## src/rtl/div_pkg.sv

```systemverilog
// div_pkg: state encoding, default width and job record shared by the divider job sequencer
package div_pkg;
  localparam int DEF_WIDTH = 4;
  typedef enum logic [1:0] {IDLE, RUN, GAP} state_t;
  typedef struct packed {
    logic [DEF_WIDTH-1:0] dividend;
    logic [DEF_WIDTH-1:0] divisor;
  } job_t;
endpackage

```

## src/rtl/div_job_sequencer_if.sv

```systemverilog
// div_job_sequencer_if: job input, divider handshake, result and status signals (slave = sequencer, master = environment)
interface div_job_sequencer_if import div_pkg::*; #(parameter int WIDTH = DEF_WIDTH);
  logic job_valid, job_ready;
  logic [WIDTH-1:0] job_dividend, job_divisor;
  logic go, done, error;
  logic [WIDTH-1:0] dividend, divisor, quotient, remainder;
  logic [3:0] n;
  logic res_valid, res_ready, res_error, res_timeout;
  logic [WIDTH-1:0] res_quotient, res_remainder;
  logic [7:0] jobs_done;
  modport slave (
    input job_valid, job_dividend, job_divisor, done, quotient, remainder, error, res_ready,
    output job_ready, go, dividend, divisor, n, res_valid, res_quotient, res_remainder, res_error, res_timeout, jobs_done
  );
  modport master (
    output job_valid, job_dividend, job_divisor, done, quotient, remainder, error, res_ready,
    input job_ready, go, dividend, divisor, n, res_valid, res_quotient, res_remainder, res_error, res_timeout, jobs_done
  );
endinterface

```

## src/rtl/div_job_fifo.sv

```systemverilog
// div_job_fifo: power-of-two job FIFO (push/pop/full/empty/head), pointers carry an extra wrap bit
module div_job_fifo import div_pkg::*; #(
  parameter int WIDTH = DEF_WIDTH,
  parameter int DEPTH = 4
) (
  input  logic               clk,
  input  logic               rst,
  input  logic               push,
  input  logic               pop,
  input  logic [2*WIDTH-1:0] data,
  output logic               full,
  output logic               empty,
  output logic [2*WIDTH-1:0] head
);
  localparam int AW = $clog2(DEPTH);
  logic [2*WIDTH-1:0] mem [DEPTH];
  logic [AW:0] wr, rd;
  logic do_push, do_pop;
  assign empty = wr == rd;
  assign full = wr == {~rd[AW], rd[AW-1:0]};
  assign do_pop = pop && !empty;
  assign do_push = push && (!full || do_pop);
  assign head = mem[rd[AW-1:0]];
  always_ff @(posedge clk)
    if (rst) begin
      wr <= '0;
      rd <= '0;
    end else begin
      if (do_push) wr <= wr + 1'b1;
      if (do_pop) rd <= rd + 1'b1;
    end
  always_ff @(posedge clk)
    if (do_push) mem[wr[AW-1:0]] <= data;
endmodule

```

## src/rtl/div_job_sequencer.sv

```systemverilog
// div_job_sequencer: queues divide jobs and issues them one at a time to an external divider (clk, rst, bus: job/divider/result/status); DIV_SEQ_TIMEOUT_EN adds a RUN watchdog
module div_job_sequencer import div_pkg::*; #(
  parameter int WIDTH          = DEF_WIDTH,
  parameter int DEPTH          = 4,
  parameter int TIMEOUT_CYCLES = 32
) (
  input logic clk,
  input logic rst,
  div_job_sequencer_if.slave bus
);
`ifdef DIV_SEQ_TIMEOUT_EN
  localparam bit TMO_EN = 1'b1;
`else
  localparam bit TMO_EN = 1'b0;
`endif
  localparam int TW = $clog2(TIMEOUT_CYCLES + 1);
  state_t state, state_nx;
  logic full, empty, start, fin, tmo;
  logic [2*WIDTH-1:0] head;
  logic [TW-1:0] tmr;
  div_job_fifo #(.WIDTH(WIDTH), .DEPTH(DEPTH)) u_fifo (
    .clk(clk),
    .rst(rst),
    .push(bus.job_valid && !full),
    .pop(fin),
    .data({bus.job_dividend, bus.job_divisor}),
    .full(full),
    .empty(empty),
    .head(head)
  );
  always_ff @(posedge clk)
    state <= rst ? IDLE : state_nx;
  always_comb
    state_nx = state == IDLE ? (start ? RUN : IDLE) : state == RUN ? (fin ? GAP : RUN) : IDLE;
  always_comb begin
    start = state == IDLE && !empty && (!bus.res_valid || bus.res_ready);
    tmo = TMO_EN && state == RUN && !bus.done && tmr == TW'(TIMEOUT_CYCLES - 1);
    fin = state == RUN && (bus.done || tmo);
    bus.go = state == RUN;
    bus.job_ready = !full;
    bus.n = 4'(WIDTH);
  end
  always_ff @(posedge clk)
    tmr <= (rst || state != RUN) ? '0 : tmr + 1'b1;
  always_ff @(posedge clk)
    if (rst) begin
      bus.dividend <= '0;
      bus.divisor <= '0;
      bus.res_valid <= 1'b0;
      bus.res_quotient <= '0;
      bus.res_remainder <= '0;
      bus.res_error <= 1'b0;
      bus.res_timeout <= 1'b0;
      bus.jobs_done <= '0;
    end else begin
      if (start) {bus.dividend, bus.divisor} <= head;
      if (fin) begin
        bus.res_quotient <= tmo ? '0 : bus.quotient;
        bus.res_remainder <= tmo ? '0 : bus.remainder;
        bus.res_error <= tmo || bus.error;
        bus.res_timeout <= tmo;
        bus.jobs_done <= bus.jobs_done + 8'd1;
      end
      bus.res_valid <= fin || (bus.res_valid && !bus.res_ready);
    end
endmodule

```

## src/flat_wrapper.sv

```systemverilog
// flat-port wrapper written by rule: the top's interface ports become plain ports
module div_job_sequencer_flat import div_pkg::*;
#(
  parameter int WIDTH          = DEF_WIDTH,
  parameter int DEPTH          = 4,
  parameter int TIMEOUT_CYCLES = 32
)
  (clk, rst, bus_job_valid, bus_job_dividend, bus_job_divisor, bus_done, bus_quotient, bus_remainder, bus_error, bus_res_ready, bus_job_ready, bus_go, bus_dividend, bus_divisor, bus_n, bus_res_valid, bus_res_quotient, bus_res_remainder, bus_res_error, bus_res_timeout, bus_jobs_done);
  div_job_sequencer_if #(.WIDTH(WIDTH)) bus_i ();
  input logic clk;
  input logic rst;
  input wire logic [$bits(bus_i.job_valid)-1:0] bus_job_valid;
  input wire logic [$bits(bus_i.job_dividend)-1:0] bus_job_dividend;
  input wire logic [$bits(bus_i.job_divisor)-1:0] bus_job_divisor;
  input wire logic [$bits(bus_i.done)-1:0] bus_done;
  input wire logic [$bits(bus_i.quotient)-1:0] bus_quotient;
  input wire logic [$bits(bus_i.remainder)-1:0] bus_remainder;
  input wire logic [$bits(bus_i.error)-1:0] bus_error;
  input wire logic [$bits(bus_i.res_ready)-1:0] bus_res_ready;
  output wire logic [$bits(bus_i.job_ready)-1:0] bus_job_ready;
  output wire logic [$bits(bus_i.go)-1:0] bus_go;
  output wire logic [$bits(bus_i.dividend)-1:0] bus_dividend;
  output wire logic [$bits(bus_i.divisor)-1:0] bus_divisor;
  output wire logic [$bits(bus_i.n)-1:0] bus_n;
  output wire logic [$bits(bus_i.res_valid)-1:0] bus_res_valid;
  output wire logic [$bits(bus_i.res_quotient)-1:0] bus_res_quotient;
  output wire logic [$bits(bus_i.res_remainder)-1:0] bus_res_remainder;
  output wire logic [$bits(bus_i.res_error)-1:0] bus_res_error;
  output wire logic [$bits(bus_i.res_timeout)-1:0] bus_res_timeout;
  output wire logic [$bits(bus_i.jobs_done)-1:0] bus_jobs_done;
  assign bus_i.job_valid = bus_job_valid;
  assign bus_i.job_dividend = bus_job_dividend;
  assign bus_i.job_divisor = bus_job_divisor;
  assign bus_i.done = bus_done;
  assign bus_i.quotient = bus_quotient;
  assign bus_i.remainder = bus_remainder;
  assign bus_i.error = bus_error;
  assign bus_i.res_ready = bus_res_ready;
  assign bus_job_ready = bus_i.job_ready;
  assign bus_go = bus_i.go;
  assign bus_dividend = bus_i.dividend;
  assign bus_divisor = bus_i.divisor;
  assign bus_n = bus_i.n;
  assign bus_res_valid = bus_i.res_valid;
  assign bus_res_quotient = bus_i.res_quotient;
  assign bus_res_remainder = bus_i.res_remainder;
  assign bus_res_error = bus_i.res_error;
  assign bus_res_timeout = bus_i.res_timeout;
  assign bus_jobs_done = bus_i.jobs_done;
  div_job_sequencer #(.WIDTH(WIDTH), .DEPTH(DEPTH), .TIMEOUT_CYCLES(TIMEOUT_CYCLES)) u_core (.clk(clk), .rst(rst), .bus(bus_i));
endmodule
```

## config.mk

```make
export PLATFORM = asap7
export DESIGN_NAME = div_job_sequencer_flat
export DESIGN_NICKNAME = d
export VERILOG_FILES = /design/src/rtl/div_pkg.sv /design/src/rtl/div_job_sequencer_if.sv /design/src/rtl/div_job_fifo.sv /design/src/rtl/div_job_sequencer.sv /design/src/flat_wrapper.sv
export SDC_FILE = /design/constraint.sdc
export NUM_CORES = 1
export LEC_CHECK = 0
export BUFFER_PORTS_ARGS = -buffer_cell BUFx3_ASAP7_75t_R
export CAP_MARGIN = 20
export CORE_MARGIN = 1
export CORE_UTILIZATION = 57
export CORNER = WC
export CTS_CLUSTER_DIAMETER = 20
export DETAILED_ROUTE_END_ITERATION = 16
export GPL_TIMING_DRIVEN = 0
export PLACE_DENSITY = 0.83
export SLEW_MARGIN = 15
export SYNTH_ARGS = -nofsm -noshare
export SYNTH_HDL_FRONTEND = slang
export SYNTH_SLANG_ARGS = --single-unit
```

## constraint.sdc

```tcl
# times in ps, capacitances in fF
create_clock -name clk -period 444 [get_ports clk]
set_input_delay 44.4 -clock clk [delete_from_list [all_inputs] [get_ports clk]]
set_output_delay 44.4 -clock clk [all_outputs]
set_load 1 [all_outputs]
```

# Yosys cells after proc, flatten, opt, wreduce, memory -nomap -nowiden
# Memories as Yosys holds them, arrays and structs flattened. A register that Yosys moved wholly into a read port is not among the register bits.
# Index checks and enable logic that the tools add are counted.
[op_classes]
n_addsub = 3
eq_ne = 3
muxes = 6
n_bitwise = 1
n_reduce_logical = 15
[ops]
columns = ["operator", "n"]
rows = [
  ["$add 8x1->8 const B", 1],
  ["$logic_and 1x1->1", 7],
  ["$add 3x1->3 const B", 2],
  ["$eq 3x3->1", 2],
  ["$mux 2", 3],
  ["$logic_not 1->1", 4],
  ["$logic_or 1x1->1", 3],
  ["$mux 1", 3],
  ["$eq 2x1->1 const B", 1],
  ["$logic_not 2->1", 1],
  ["$not 1->1", 1],
]
[totals]
reg_bits = 26
ramBits = 32
input_bits = 22
output_inout_bits = 33
word_cells = 37
mem_count = 1
[mem_list]
columns = ["memory", "words", "word_bits", "rd", "rd_ports_with_merged_regs", "wr", "line", "rtl"]
rows = [
  ["u_core.u_fifo.mem", 4, 8, 1, 1, 1, "div_job_fifo.sv:16", "logic [2*WIDTH-1:0] mem [DEPTH];"],
]

# Longest topological paths before layout
# Gate-level depths: netlist of run 1.
[logic_depth]
ltp_word = 7
ltp_mapped = 6
mapped_depth_nobuf = 4

# Modules after synthesis
# From an unflattened synthesis of run 1, not the netlist that was laid out.
[hier_totals]
hier_cells = 398
area_unflattened_um2 = 47.516
[modules_own_cells]
columns = ["module", "instances", "cells_per_inst", "area_each_um2"]
rows = [
  ["div_job_fifo", 1, 235, 28.154],
  ["div_job_sequencer", 1, 163, 19.362],
]

# Least setup slack after synthesis of run 1
# OpenSTA, ideal clock, no wires.
[synth_timing]
path_kind = "register -> register"
startpoint = "register u_core.u_fifo.wr[2]"
endpoint = "register u_core.bus.dividend[2] (netlist name)"
setup_time_ps = 28.3
arrival_ps = 325.5
setup_slack_ps = 90.2
stages_incl_launch_ff = 6
path_buffers = 1
period_less_slack_ps = 353.8
path_cell_list = "DFFHQNx1 XOR2x2 OA31x2 BUFx6f OA21x2 OA21x2"
[synth_between]
elab_chain_len = 4
[synth_lines]
columns = ["item", "line", "rtl"]
rows = [
  ["start: declaration", "div_job_fifo.sv:17", "logic [AW:0] wr, rd;"],
  ["start signal: assignment", "div_job_fifo.sv:29", "if (do_push) wr <= wr + 1'b1;"],
  ["$eq 3x3->1", "div_job_fifo.sv:19", "assign empty = wr == rd;"],
  ["$logic_not 1->1", "div_job_sequencer.sv:36", "start = state == IDLE && !empty && (!bus.res_valid || bus.res_ready);"],
  ["$logic_and 1x1->1 (2 in a row)", "div_job_sequencer.sv:36", ""],
]
# Every way passes these cells.
# A chain may end at the register's enable or synchronous reset.

# Worst setup path in the final report of run 1
[layout_timing]
startpoint = "register u_core.u_fifo.rd[0]"
endpoint = "output port bus_job_ready"
[layout_between]
elab_chain_len = 2
[layout_lines]
columns = ["item", "line", "rtl"]
rows = [
  ["start: declaration", "div_job_fifo.sv:17", ""],
  ["start signal: assignment", "div_job_fifo.sv:30", "if (do_pop) rd <= rd + 1'b1;"],
  ["$eq 3x3->1", "div_job_fifo.sv:20", "assign full = wr == {~rd[AW], rd[AW-1:0]};"],
  ["$logic_not 1->1", "div_job_sequencer.sv:40", "bus.job_ready = !full;"],
  ["end: declaration", "flat_wrapper.sv:20", "output wire logic [$bits(bus_i.job_ready)-1:0] bus_job_ready;"],
]
# Every way passes these cells.

==> key figures, run 1 <==
Placement
  • Port Buf Inserts: 49
  • Dpl hpwl: ~600 um
  • Final GP Congestion: 0.552
  • Dpl ws: 68.2 ps
  • Placed cell count: 489

Route
  • DRC: 0
  • First DRT Iteration DRCs: 55
  • DR WL/cell: around 1.6 um
  • WL final: 830 um
  • DR pass1 iterations: 3
  • Vias: between 3,000 and 4,000
  • Vias/cell: 6.25
  • DRT antenna net count: 0

Pwr
  • Sequential Power Share: ~49%
  • Switching Power: between 0.1 and 0.15 mW
  • Clk pwr share: between 20 and 25%
  • Max VDD drop: around 2.1 mV
  • Cell Int Power: 0.304 mW
  • Net Sw Frac: a little over a quarter
  • Logic pwr share: a little over a quarter
  • Leak Pwr: between 700 and 800 nW
  • Pwr per Cell Area: roughly 7500 mW/mm2
  • Power Total: between 0.4 and 0.5 mW

Setup path
  • Worst Path Class, Setup: flop to primary output
  • Crit end category: primary output
  • Worst reg-to-reg setup slack: about 56 ps
  • WP data required: ~400 ps
  • Most used cell along the critical path: BUFx3
  • R2R cell count: 6
  • Max stage delay on crit path: ~99 ps
  • Crit path DAT: about 380 ps
  • Crit-path cells: BUFx3 -> XNOR2x2 -> AND3x1 -> INVx1 -> BUFx3
  • Crit path max fanout: 10
  • Critical Path Start Type: flop
  • Reg-to-reg critical path endpoint: u_core.u_fifo.mem[0][6]
  • Critical R2R Launch: u_core.u_fifo.rd[0]
  • Slowest cell on crit path: DFFHQNx1

Layout
  • Fillers: between 400 and 500
  • Inserted Diodes: 0
  • Commonest non-fill, non-tap cell in the layout: DFFHQNx1
  • Share of cells above drive strength 1: 48.2%
  • Most frequent cells in the layout: DFFHQNx1, INVx1, BUFx3, BUFx2, AND3x1
  • Non-Filler Instances: roughly 520
  • NumNets Final: about 470
  • Area growth syn-to-layout: 20.1%

Hold path
  • WHS Endpoint: u_core.u_fifo.mem[0][0]
  • Hold Crit Class: input pin to flop
  • Hold path depth: 3
  • Hold Crit Start: bus_job_divisor[0]

Clock tree
  • Htree depth: 3
  • Inserted Clock Buffers: 9
  • # clock sinks: 66
  • Clock latency at the later pin of the worst-skew pair: 97 ps
  • Post-cts sizing count: 0
  • CTS root buffer: BUFx2
  • Clock slew at reported path FFs: 55 ps
  • CTS tree: done
  • Longest Clk Path Bufs: 2

GRT
  • Total track usage: between 8 and 9%
  • Largest net degree at the start of global routing: 13
  • First-pass GRT wire length: ~1.4 mm
  • Number of global-route vias before repair: just over 3,000
  • Gr ovfl total: 0

STA
  • Worst Slack Setup Final: 23.0 ps
  • RSZ-0062 raised after global routing: no
  • Max_slew headroom: ~63%
  • Post-Route Setup TNS: 0 ps
  • Crit share post-route: 94.8%
  • Worst hold slack: 4.43 ps
  • Worst slew pin tran: around 120 ps
  • Endpoints failing hold: 0
  • Max Slew Vio Count: 0
  • Peak Freq: roughly 2.4 GHz
  • Fin crit period: between 400 and 500 ps
  • Setup violators final: 0
  • Clock skew: about 10 ps

Yosys
  • Synth Register Bits: 66
  • Syn Area/Cell: approximately 0.13 um2
  • Synth Warn #: 1
  • Post-synthesis adder-cell area fraction: 0%
  • Top-area cell type share of the netlist area: between 40% and 50%
  • Largest family of logic cells by synthesized area: compound AO/OA/AOI/OAI gates
  • Count of different cell masters after synthesis: 33
  • Syn Inst Count: 371
  • Sequential element share of the synthesized area: approximately 41%
  • Post-synthesis compound-gate area fraction: 21.7%
  • Area contributors post-synth: DFFHQNx1, OA211x2, OA21x2, AND3x1, INVx1
  • Simple-gate area share of the yosys netlist: a little over a fifth
  • Synthesized area: 46.4 um2
  • Post-synth top area cell: DFFHQNx1
  • Xor-xnor portion of the synthesized cell area: 3.20%

Die
  • Site Rows: 33
  • Starting Density: about three fifths
  • Core area: ~80 um2
  • Chip height: 11.0 um
  • Chip width: between 10 and 15 um
  • Top-Level Pins: 55
  • Die area: ~120 um2

Run status
  • Status: completed

Flow run
  • Max cap viols: 0
[worst max path at each step]
stage | startpoint | slack [ps] | cells past startpoint | to
finish | u_core.u_fifo.rd[0] | 23 | 5 | bus_job_ready
global route | u_core.u_fifo.rd[0] | 5 | 5 | bus_job_ready
CTS | u_core.u_fifo.rd[0] | 19 | 5 | bus_job_ready
detailed placement | u_core.u_fifo.rd[0] | 68 | 6 | u_core.u_fifo.mem[0][6]
global placement | u_core.u_fifo.rd[0] | 67 | 6 | u_core.u_fifo.mem[0][7]
floorplan | u_core.u_fifo.wr[2] | 90 | 5 | u_core.bus.dividend[2]
[synthesized netlist by cell type]
cell type  number
NAND3x1         1
TIELOx1         1
AND3x1         31
OR3x1           3
XOR2x1          2
XNOR2x2         5
OR2x2           9
OA211x2        27
AO21x2         19
XNOR2x1         1
BUFx12f         1
AND4x1          4
AO31x2          1
INVx1          60
AO21x1         13
BUFx4f          1
OR4x1           2
TIEHIx1         1
AND5x1          3
AND2x2          8
NAND2x1        28
OAI21x1         1
BUFx6f          2
AND3x2          1
OR5x1           1
NOR2x1         15
BUFx3           7
OA21x2         28
DFFHQNx1       66
NAND2x2         3
OA31x2          3
BUFx2          22
XOR2x2          1
[final cells by class]
class / instances / area [um2] / area share, %
buffer: 33 / 2.89 / 5.18
multi-input combinational: 210 / 21.6 / 38.7
clock buffer: 12 / 1.41 / 2.54
clock inverter: 4 / 0.350 / 0.627
sequential: 66 / 19.2 / 34.5
tie: 5 / 0.219 / 0.392
timing repair buffer: 66 / 5.53 / 9.91
tap: 66 / 1.92 / 3.45
inverter: 60 / 2.62 / 4.71
[layer usage]
layer / up-vias / GRT usage (%) / routed length, um
M4: 41 / 2.99 / 85
M1: 1354 / - / -
M3: 185 / 16.0 / 380
M5: 0 / 3.45 / 35
M6: 0 / 0 / 0
M2: 1683 / 19.9 / 329
M7: - / 0 / 0
[per-stage QoR]
stage	cell area, um2	utilization (%)
floorplan	46.6	-
global placement	52.8	66.1
detailed placement	52.8	66.1
CTS	55.4	69.4
global route	55.8	69.8
finish	55.8	69.8
[worst max-delay path, delay by kind of cell (launching register included)]
family                 cells  cell delay, ps
XOR/XNOR                   1              51
buffers and inverters      3              90
AND/OR/NAND/NOR            1              40
flip-flops                 1              99
[flip-flops by register name, summed over array words and instances, names as in the netlist]
register,cells
u_core.u_fifo.mem,32
u_core.bus.jobs_done,8
u_core.bus.dividend,4
u_core.bus.divisor,4
u_core.bus.res_quotient,4
u_core.bus.res_remainder,4
u_core.u_fifo.rd,3
u_core.u_fifo.wr,3
u_core.state,2
u_core.bus.res_error,1
u_core.bus.res_valid,1
[logic make-up after synthesis]
logic type,after synthesis
other,2
AO/OA/AOI/OAI,92
AND/OR/NAND/NOR,109
buffers and inverters,93
flip-flops,66
XOR/XNOR,9
[timing repair]
action | 4_1_cts | 5_1_grt
hold buffers | 12 | 5
setup buffers | 0 | 0
endpoints found under the hold margin | 36 | 6
[power groups by stage]
stage	combinational [mW]	clock [mW]	sequential, mW
after floorplan	0.0908	0	0.209
after CTS	0.113	0.102	0.204
final	0.114	0.101	0.204
after global routing	0.120	0.106	0.206
after detailed placement	0.111	0	0.211
after global placement	0.110	0	0.210
Power figures use the tool's default switching activity.
==> run 2: changes to the inputs <==
- SYNTH_HIERARCHICAL: not set -> 1
- SYNTH_MINIMUM_KEEP_SIZE: not set -> 0
==> key figures, run 2 <==
Route
  • Vias/cell: 6.13
  • DRT antenna net count: 0
  • Vias: 3,480
  • DRC: 0
  • DR pass1 iterations: 4
  • M4 wire len: 72 um
  • M3 WL post-DR: a little over 400 um
  • M2 WL: about 350 um
  • First DRT Iteration DRCs: between 50 and 60
  • WL final: 864 um
  • DR WL/cell: 1.52 um

STA
  • Post-Route Setup TNS: 0 ps
  • RSZ-0062 raised after global routing: yes
  • Peak Freq: approximately 2.3 GHz
  • Worst slew pin tran: ~84 ps
  • Max Slew Vio Count: 0
  • Endpoints failing hold: 0
  • Max_slew headroom: between 70% and 80%
  • Worst Slack Setup Final: between 5 and 6 ps
  • Fin crit period: about 440 ps
  • Clock skew: 9.84 ps
  • Worst hold slack: 6.78 ps
  • Setup violators final: 0
  • Crit share post-route: 98.9%

Placement
  • Port Buf Inserts: between 40 and 50
  • Placed cell count: a little over 500
  • Dpl ws: -37.0 ps
  • Final GP Congestion: about 0.5
  • Dpl hpwl: between 600 and 700 um
  • Post-DP Area: 53.9 um2

Hold path
  • Hold Crit Class: input pin to flop

Pwr
  • Switching Power: ~0.11 mW
  • Max VDD drop: roughly 2.0 mV
  • Pwr per Cell Area: a little under 7000 mW/mm2
  • Power Total: 0.393 mW
  • Logic pwr share: 28.1%
  • Clk pwr share: between 10% and 20%
  • Cell Int Power: approximately 0.28 mW
  • Leak Pwr: around 810 nW
  • Sequential Power Share: between 50% and 60%
  • Net Sw Frac: 28.6%

Clock tree
  • CTS root buffer: BUFx2
  • # clock sinks: 68
  • CTS tree: done
  • Longest Clk Path Bufs: 2
  • Htree depth: 3
  • Inserted Clock Buffers: 9
  • Clock slew at reported path FFs: 58 ps
  • Clock latency at the later pin of the worst-skew pair: 97 ps

GRT
  • First-pass GRT wire length: roughly 1.4 mm
  • Number of global-route vias before repair: 3,313
  • Largest net degree at the start of global routing: 13
  • Gr ovfl total: 0
  • Total track usage: under 10%

Setup path
  • Critical Path Start Type: flop
  • Worst Path Class, Setup: flop to flop
  • WP data required: approximately 540 ps
  • Crit path DAT: 533 ps
  • Crit end category: flop
  • Crit path max fanout: 6

Yosys
  • Synth Register Bits: between 60 and 70
  • Synth Warn #: 34
  • Count of different cell masters after synthesis: 32
  • Post-synth ARST share: 0%
  • Synth Flop Type: DFFHQNx1
  • Top cells by count, synth: INVx1, DFFHQNx1, AO21x1, AND3x1, BUFx2
  • Syn Inst Count: a little under 400
  • Count leader, synth: INVx1
  • Top-area cell type share of the netlist area: between 40% and 50%
  • Syn Area/Cell: 0.119 um2
  • Synthesized area: 47.5 um2
  • Area contributors post-synth: DFFHQNx1, AO21x1, OA211x2, INVx1, AND3x1
  • Sequential element share of the synthesized area: between 40% and 50%
  • Post-synth top area cell: DFFHQNx1

Layout
  • Most frequent cells in the layout: BUFx2, DFFHQNx1, INVx1, BUFx3, AO21x1
  • Inserted Diodes: 0
  • Final core utilization: slightly above 70%
  • NumNets Final: 519
  • Area growth syn-to-layout: 22.8%
  • Max reg flops: 32
  • Commonest non-fill, non-tap cell in the layout: BUFx2
  • Final instance area: 58.3 um2
  • Share of cells above drive strength 1: around 45%
  • Non-Filler Instances: approximately 570

Run status
  • Status: completed

Die
  • Die area: 124 um2
  • Top-Level Pins: 55
  • Chip height: roughly 11 um
  • Core area: about 80 um2
  • Starting Density: between 50% and 60%
  • Site Rows: 33
  • Chip width: between 10 and 15 um

Flow run
  • Max cap viols: 0
==> run 2: changes by cell type after synthesis, moves of 5 or more <==
cell     change
AO21x1      +39
AO21x2      -19
OA21x2      -18
OR3x1       +15
NAND2x1     -14
INVx1       +11
BUFx2        +8
OAI21x1      +5
==> run 2: layout make-up <==
type / instances / area [um2]
Buffer: 41 / 3.47
Clock buffer: 10 / 0.773
Clock inverter: 6 / 0.467
Fill cell: 455 / 22.5
Inverter: 72 / 3.22
Multi-Input combinational cell: 214 / 21.4
Sequential cell: 68 / 19.8
Tap cell: 66 / 1.92
Tie cell: 5 / 0.219
Timing Repair Buffer: 86 / 7.07
==> run 2: timing repair <==
action                     CTS  global route
setup endpoints to repair   39            27
gates cloned                 1             1
pin swaps                    7            12
hold endpoints to repair    27             3
setup buffers               17             4
hold buffers                12             3
gates resized for setup     10             4
==> run 2: layer usage <==
| metal | up-vias | part of all wire, % | track usage [%] |
|---|---|---|---|
| M7 | - | 0 | 0 |
| M3 | 183 | 47 | 17.3 |
| M5 | 0 | 3.7 | 3.05 |
| M2 | 1784 | 40 | 19.8 |
| M6 | 0 | 0 | 0 |
| M1 | 1473 | - | - |
| M4 | 40 | 8.3 | 2.91 |
==> run 2: cell families (layout without fill, tap and decap cells) <==
| group | count (synthesis) | after routing | share of synthesized area, % |
|---|---|---|---|
| simple gates | 104 | 105 | 19.7 |
| flops | 68 | 68 | 41.7 |
| xor+xnor | 8 | 8 | 2.73 |
| compound gates | 101 | 101 | 21.5 |
| buf+inv | 115 | 215 | 14.1 |
| other cells | 2 | 5 | 0.184 |
==> run 2: worst paths after layout <==
kind / start / endpoint / slack, ps / cells after the start
setup / recovery: u_core/u_fifo/rd[0] / u_core/u_fifo/mem[3][6] / 5 / 10
hold / removal: rst / u_core/u_fifo/rd[2] / 7 / 4
setup reg to reg: u_core/u_fifo/rd[0] / u_core/u_fifo/mem[3][6] / 5 / 10
hold reg to reg: u_core/u_fifo/mem[0][4] / u_core/u_fifo/mem[0][4] / 96 / 2
==> run 2: power by group through the flow <==
stage                     Sequential, mW  Clock (mW)  Combinational, mW
after global routing               0.208      0.0816              0.117
after floorplan                    0.211           0             0.0832
final                              0.206      0.0766              0.111
after global placement             0.213           0              0.102
after CTS                          0.206      0.0767              0.109
after detailed placement           0.213           0              0.103
==> run 2: worst max-delay path, stage by stage (launching register included) <==
cell,delay [ps]
DFFHQNx1,90
BUFx6f,30
XNOR2x2,52
AND3x1,28
INVx2,14
AND2x4,33
INVx2,11
OR3x2,66
BUFx6f,38
OR3x1,44
OA21x2,28
==> run 3: changes to the inputs <==
- ABC_AREA: not set -> 1
- CORE_UTILIZATION: 57 -> 58
- PLACE_DENSITY: 0.83 -> 0.84
==> key figures, run 3 <==
Run status
  • Status: completed

Route
  • First DRT Iteration DRCs: 77
  • Vias/cell: around 6.0
  • Vias: around 3,600
  • WL final: approximately 920 um
  • DRC: 0
  • DR WL/cell: around 1.5 um
  • DRT antenna net count: 0
  • DR pass1 iterations: 4

Setup path
  • Crit-path cells: BUFx6f -> XOR2x2 -> NOR3x1 -> INVx1 -> AND2x4 -> INVx2 -> AOI21x1 -> BUFx6f -> BUFx12f -> NAND3x1 -> NAND2x1
  • CP delay by family, top: buffers and inverters
  • Crit path max fanout: 10
  • Worst Path Class, Setup: flop to flop
  • R2R cell count: 11
  • Most used cell along the critical path: BUFx6f
  • Worst reg-to-reg setup slack: approximately 18 ps
  • Slowest cell on crit path: DFFHQNx1
  • Crit end category: flop
  • Reg-to-reg critical path endpoint: u_core/u_fifo/mem[0][3]
  • Critical R2R Launch: u_core/u_fifo/wr[0]
  • Max stage delay on crit path: roughly 90 ps
  • Crit path DAT: around 500 ps
  • WP data required: approximately 510 ps
  • Critical Path Start Type: flop
  • CP Buf/Inv Count: 5

Layout
  • Inserted Diodes: 0
  • Max reg flops: 32
  • Most frequent cells in the layout: DFFHQNx1, INVx1, BUFx2, NAND2x1, BUFx3
  • Share of cells above drive strength 1: 33.7%
  • Area growth syn-to-layout: 22.4%
  • Commonest non-fill, non-tap cell in the layout: DFFHQNx1
  • Non-Filler Instances: 596
  • NumNets Final: roughly 540

STA
  • Max Slew Vio Count: 0
  • RSZ-0062 raised after global routing: no
  • Peak Freq: ~2.3 GHz
  • Crit share post-route: ~96%
  • Fin crit period: ~430 ps
  • Clock skew: about 10 ps
  • Worst slew pin tran: about 180 ps
  • Max_slew headroom: about 44%
  • Worst hold slack: approximately 6.4 ps
  • Endpoints failing hold: 0
  • Post-Route Setup TNS: 0 ps
  • Setup violators final: 0
  • Worst Slack Setup Final: about 18 ps

Yosys
  • Synth Warn #: 34
  • Syn Area/Cell: around 0.13 um2
  • Post-synth top area cell: DFFHQNx1
  • Syn Inst Count: between 400 and 500
  • Area contributors post-synth: DFFHQNx1, OAI21x1, NAND2x1, NAND3x1, AOI21x1
  • Count of different cell masters after synthesis: 29
  • Top-area cell type share of the netlist area: between 30% and 40%
  • Top cells by count, synth: DFFHQNx1, INVx1, NAND2x1, OAI21x1, AO21x1
  • Sequential element share of the synthesized area: 37.4%
  • Synthesized area: ~53 um2
  • Count leader, synth: DFFHQNx1
  • Post-synth ARST share: 0%
  • Synth Flop Type: DFFHQNx1
  • Synth Register Bits: 68

Pwr
  • Switching Power: 0.119 mW
  • Leak Pwr: between 800 and 900 nW
  • Sequential Power Share: between 40 and 50%
  • Net Sw Frac: between 30% and 40%
  • Logic pwr share: a little over a quarter
  • Power Total: 0.395 mW
  • Clk pwr share: between 20% and 30%
  • Pwr per Cell Area: around 6000 mW/mm2
  • Cell Int Power: between 0.2 and 0.3 mW
  • Max VDD drop: ~1.9 mV

Placement
  • Final GP Congestion: roughly 0.52
  • Port Buf Inserts: between 40 and 50
  • Dpl ws: -20.7 ps
  • Dpl hpwl: slightly below 700 um
  • Placed cell count: around 540

Die
  • Chip height: 11.6 um
  • Top-Level Pins: between 50 and 60
  • Core area: ~90 um2
  • Chip width: roughly 12 um
  • Die area: around 130 um2
  • Starting Density: roughly three fifths
  • Site Rows: 35

Clock tree
  • # clock sinks: slightly below 70
  • Inserted Clock Buffers: 9
  • Htree depth: 3
  • Clock slew at reported path FFs: 57 ps
  • Clock latency at the later pin of the worst-skew pair: between 90 and 100 ps
  • CTS tree: done
  • CTS root buffer: BUFx2
  • Longest Clk Path Bufs: 2

GRT
  • Number of global-route vias before repair: approximately 3,500
  • Total track usage: under 10%
  • First-pass GRT wire length: 1.57 mm
  • Largest net degree at the start of global routing: 13
  • Gr ovfl total: 0

Hold path
  • Hold Crit Start: bus_job_divisor[1]
  • WHS Endpoint: u_core/u_fifo/mem[0][1]
  • Hold path depth: 4
  • Hold Crit Class: input pin to flop

Flow run
  • Max cap viols: 0
-- run 3: changes by cell type after synthesis, moves of 12 or more --
| cell | delta |
|---|---|
| NAND2x1 | +37 |
| OR3x1 | -17 |
| AND3x1 | -29 |
| NAND3x1 | +25 |
| AO21x1 | -18 |
| AOI21x1 | +26 |
| OR2x2 | -12 |
| OAI21x1 | +36 |
| OA211x2 | -29 |
| BUFx2 | -20 |
-- run 3: cells by family after synthesis --
family	Yosys count	synth area share, %
other cells	2	0.165
compound gates	124	25.0
xor+xnor	5	1.51
buf+inv	95	11.3
simple gates	121	24.5
flops	68	37.4
-- run 3: per-layer routing --
metal	vias to the layer above	GRT usage [%]	wire, um
M5	0	3.08	39
M1	1517	-	-
M6	0	0	0
M2	1854	18.8	360
M4	40	2.29	60
M3	142	18.5	462
M7	-	0	0
-- run 3: layout make-up --
type | count | area, um2
Clock buffer | 14 | 1.46
Fill cell | 430 | 25.0
Buffer | 24 | 3.03
Tie cell | 5 | 0.219
Inverter | 71 | 3.24
Multi-Input combinational cell | 250 | 27.1
Timing Repair Buffer | 92 | 7.74
Clock inverter | 2 | 0.146
Sequential cell | 68 | 19.8
Tap cell | 70 | 2.04
-- run 3: worst max-delay path by stage --
stage                              startpoint                      end  slack (ps)  cells after the start
after CTS                 u_core/u_fifo/wr[0]  u_core/u_fifo/mem[1][1]           1                     11
after detailed placement  u_core/u_fifo/wr[1]  u_core/u_fifo/mem[3][5]         -21                      9
final                     u_core/u_fifo/wr[0]  u_core/u_fifo/mem[0][3]          18                     11
after global routing      u_core/u_fifo/wr[0]  u_core/u_fifo/mem[0][3]         0.6                     11
after global placement    u_core/u_fifo/wr[1]  u_core/u_fifo/mem[3][2]         -16                      8
after floorplan           u_core/u_fifo/wr[1]  u_core/u_fifo/mem[3][5]           1                      8
-- run 3: tightest hold or removal path: cells and delay by family --
family | cells | cell delay [ps]
buf+inv | 2 | 55
simple gates | 2 | 34
-- run 3: per-stage QoR --
| stage | instance area [um2] | utilization, % |
|---|---|---|
| floorplan | 53.1 | - |
| global placement | 59.4 | 66.1 |
| detailed placement | 59.4 | 66.1 |
| CTS | 63.9 | 71.1 |
| global route | 64.8 | 72.2 |
| finish | 64.8 | 72.2 |
-- run 3: power by group through the flow --
stage | clock, mW | sequential [mW] | combinational [mW]
2_1_floorplan | 0 | 0.200 | 0.0794
3_3_place_gp | 0 | 0.202 | 0.0964
3_5_place_dp | 0 | 0.202 | 0.0980
4_1_cts | 0.0947 | 0.196 | 0.103
5_1_grt | 0.100 | 0.197 | 0.111
6_report | 0.0942 | 0.196 | 0.105
-- run 3: repair_timing --
item                                    in CTS  in global routing
endpoints found under the setup margin      29                 34
gates cloned                                 0                  1
setup buffers                                5                  6
endpoints found under the hold margin       53                  2
resized for setup                            4                  7
pin swaps                                    3                  3
hold buffers                                30                  2
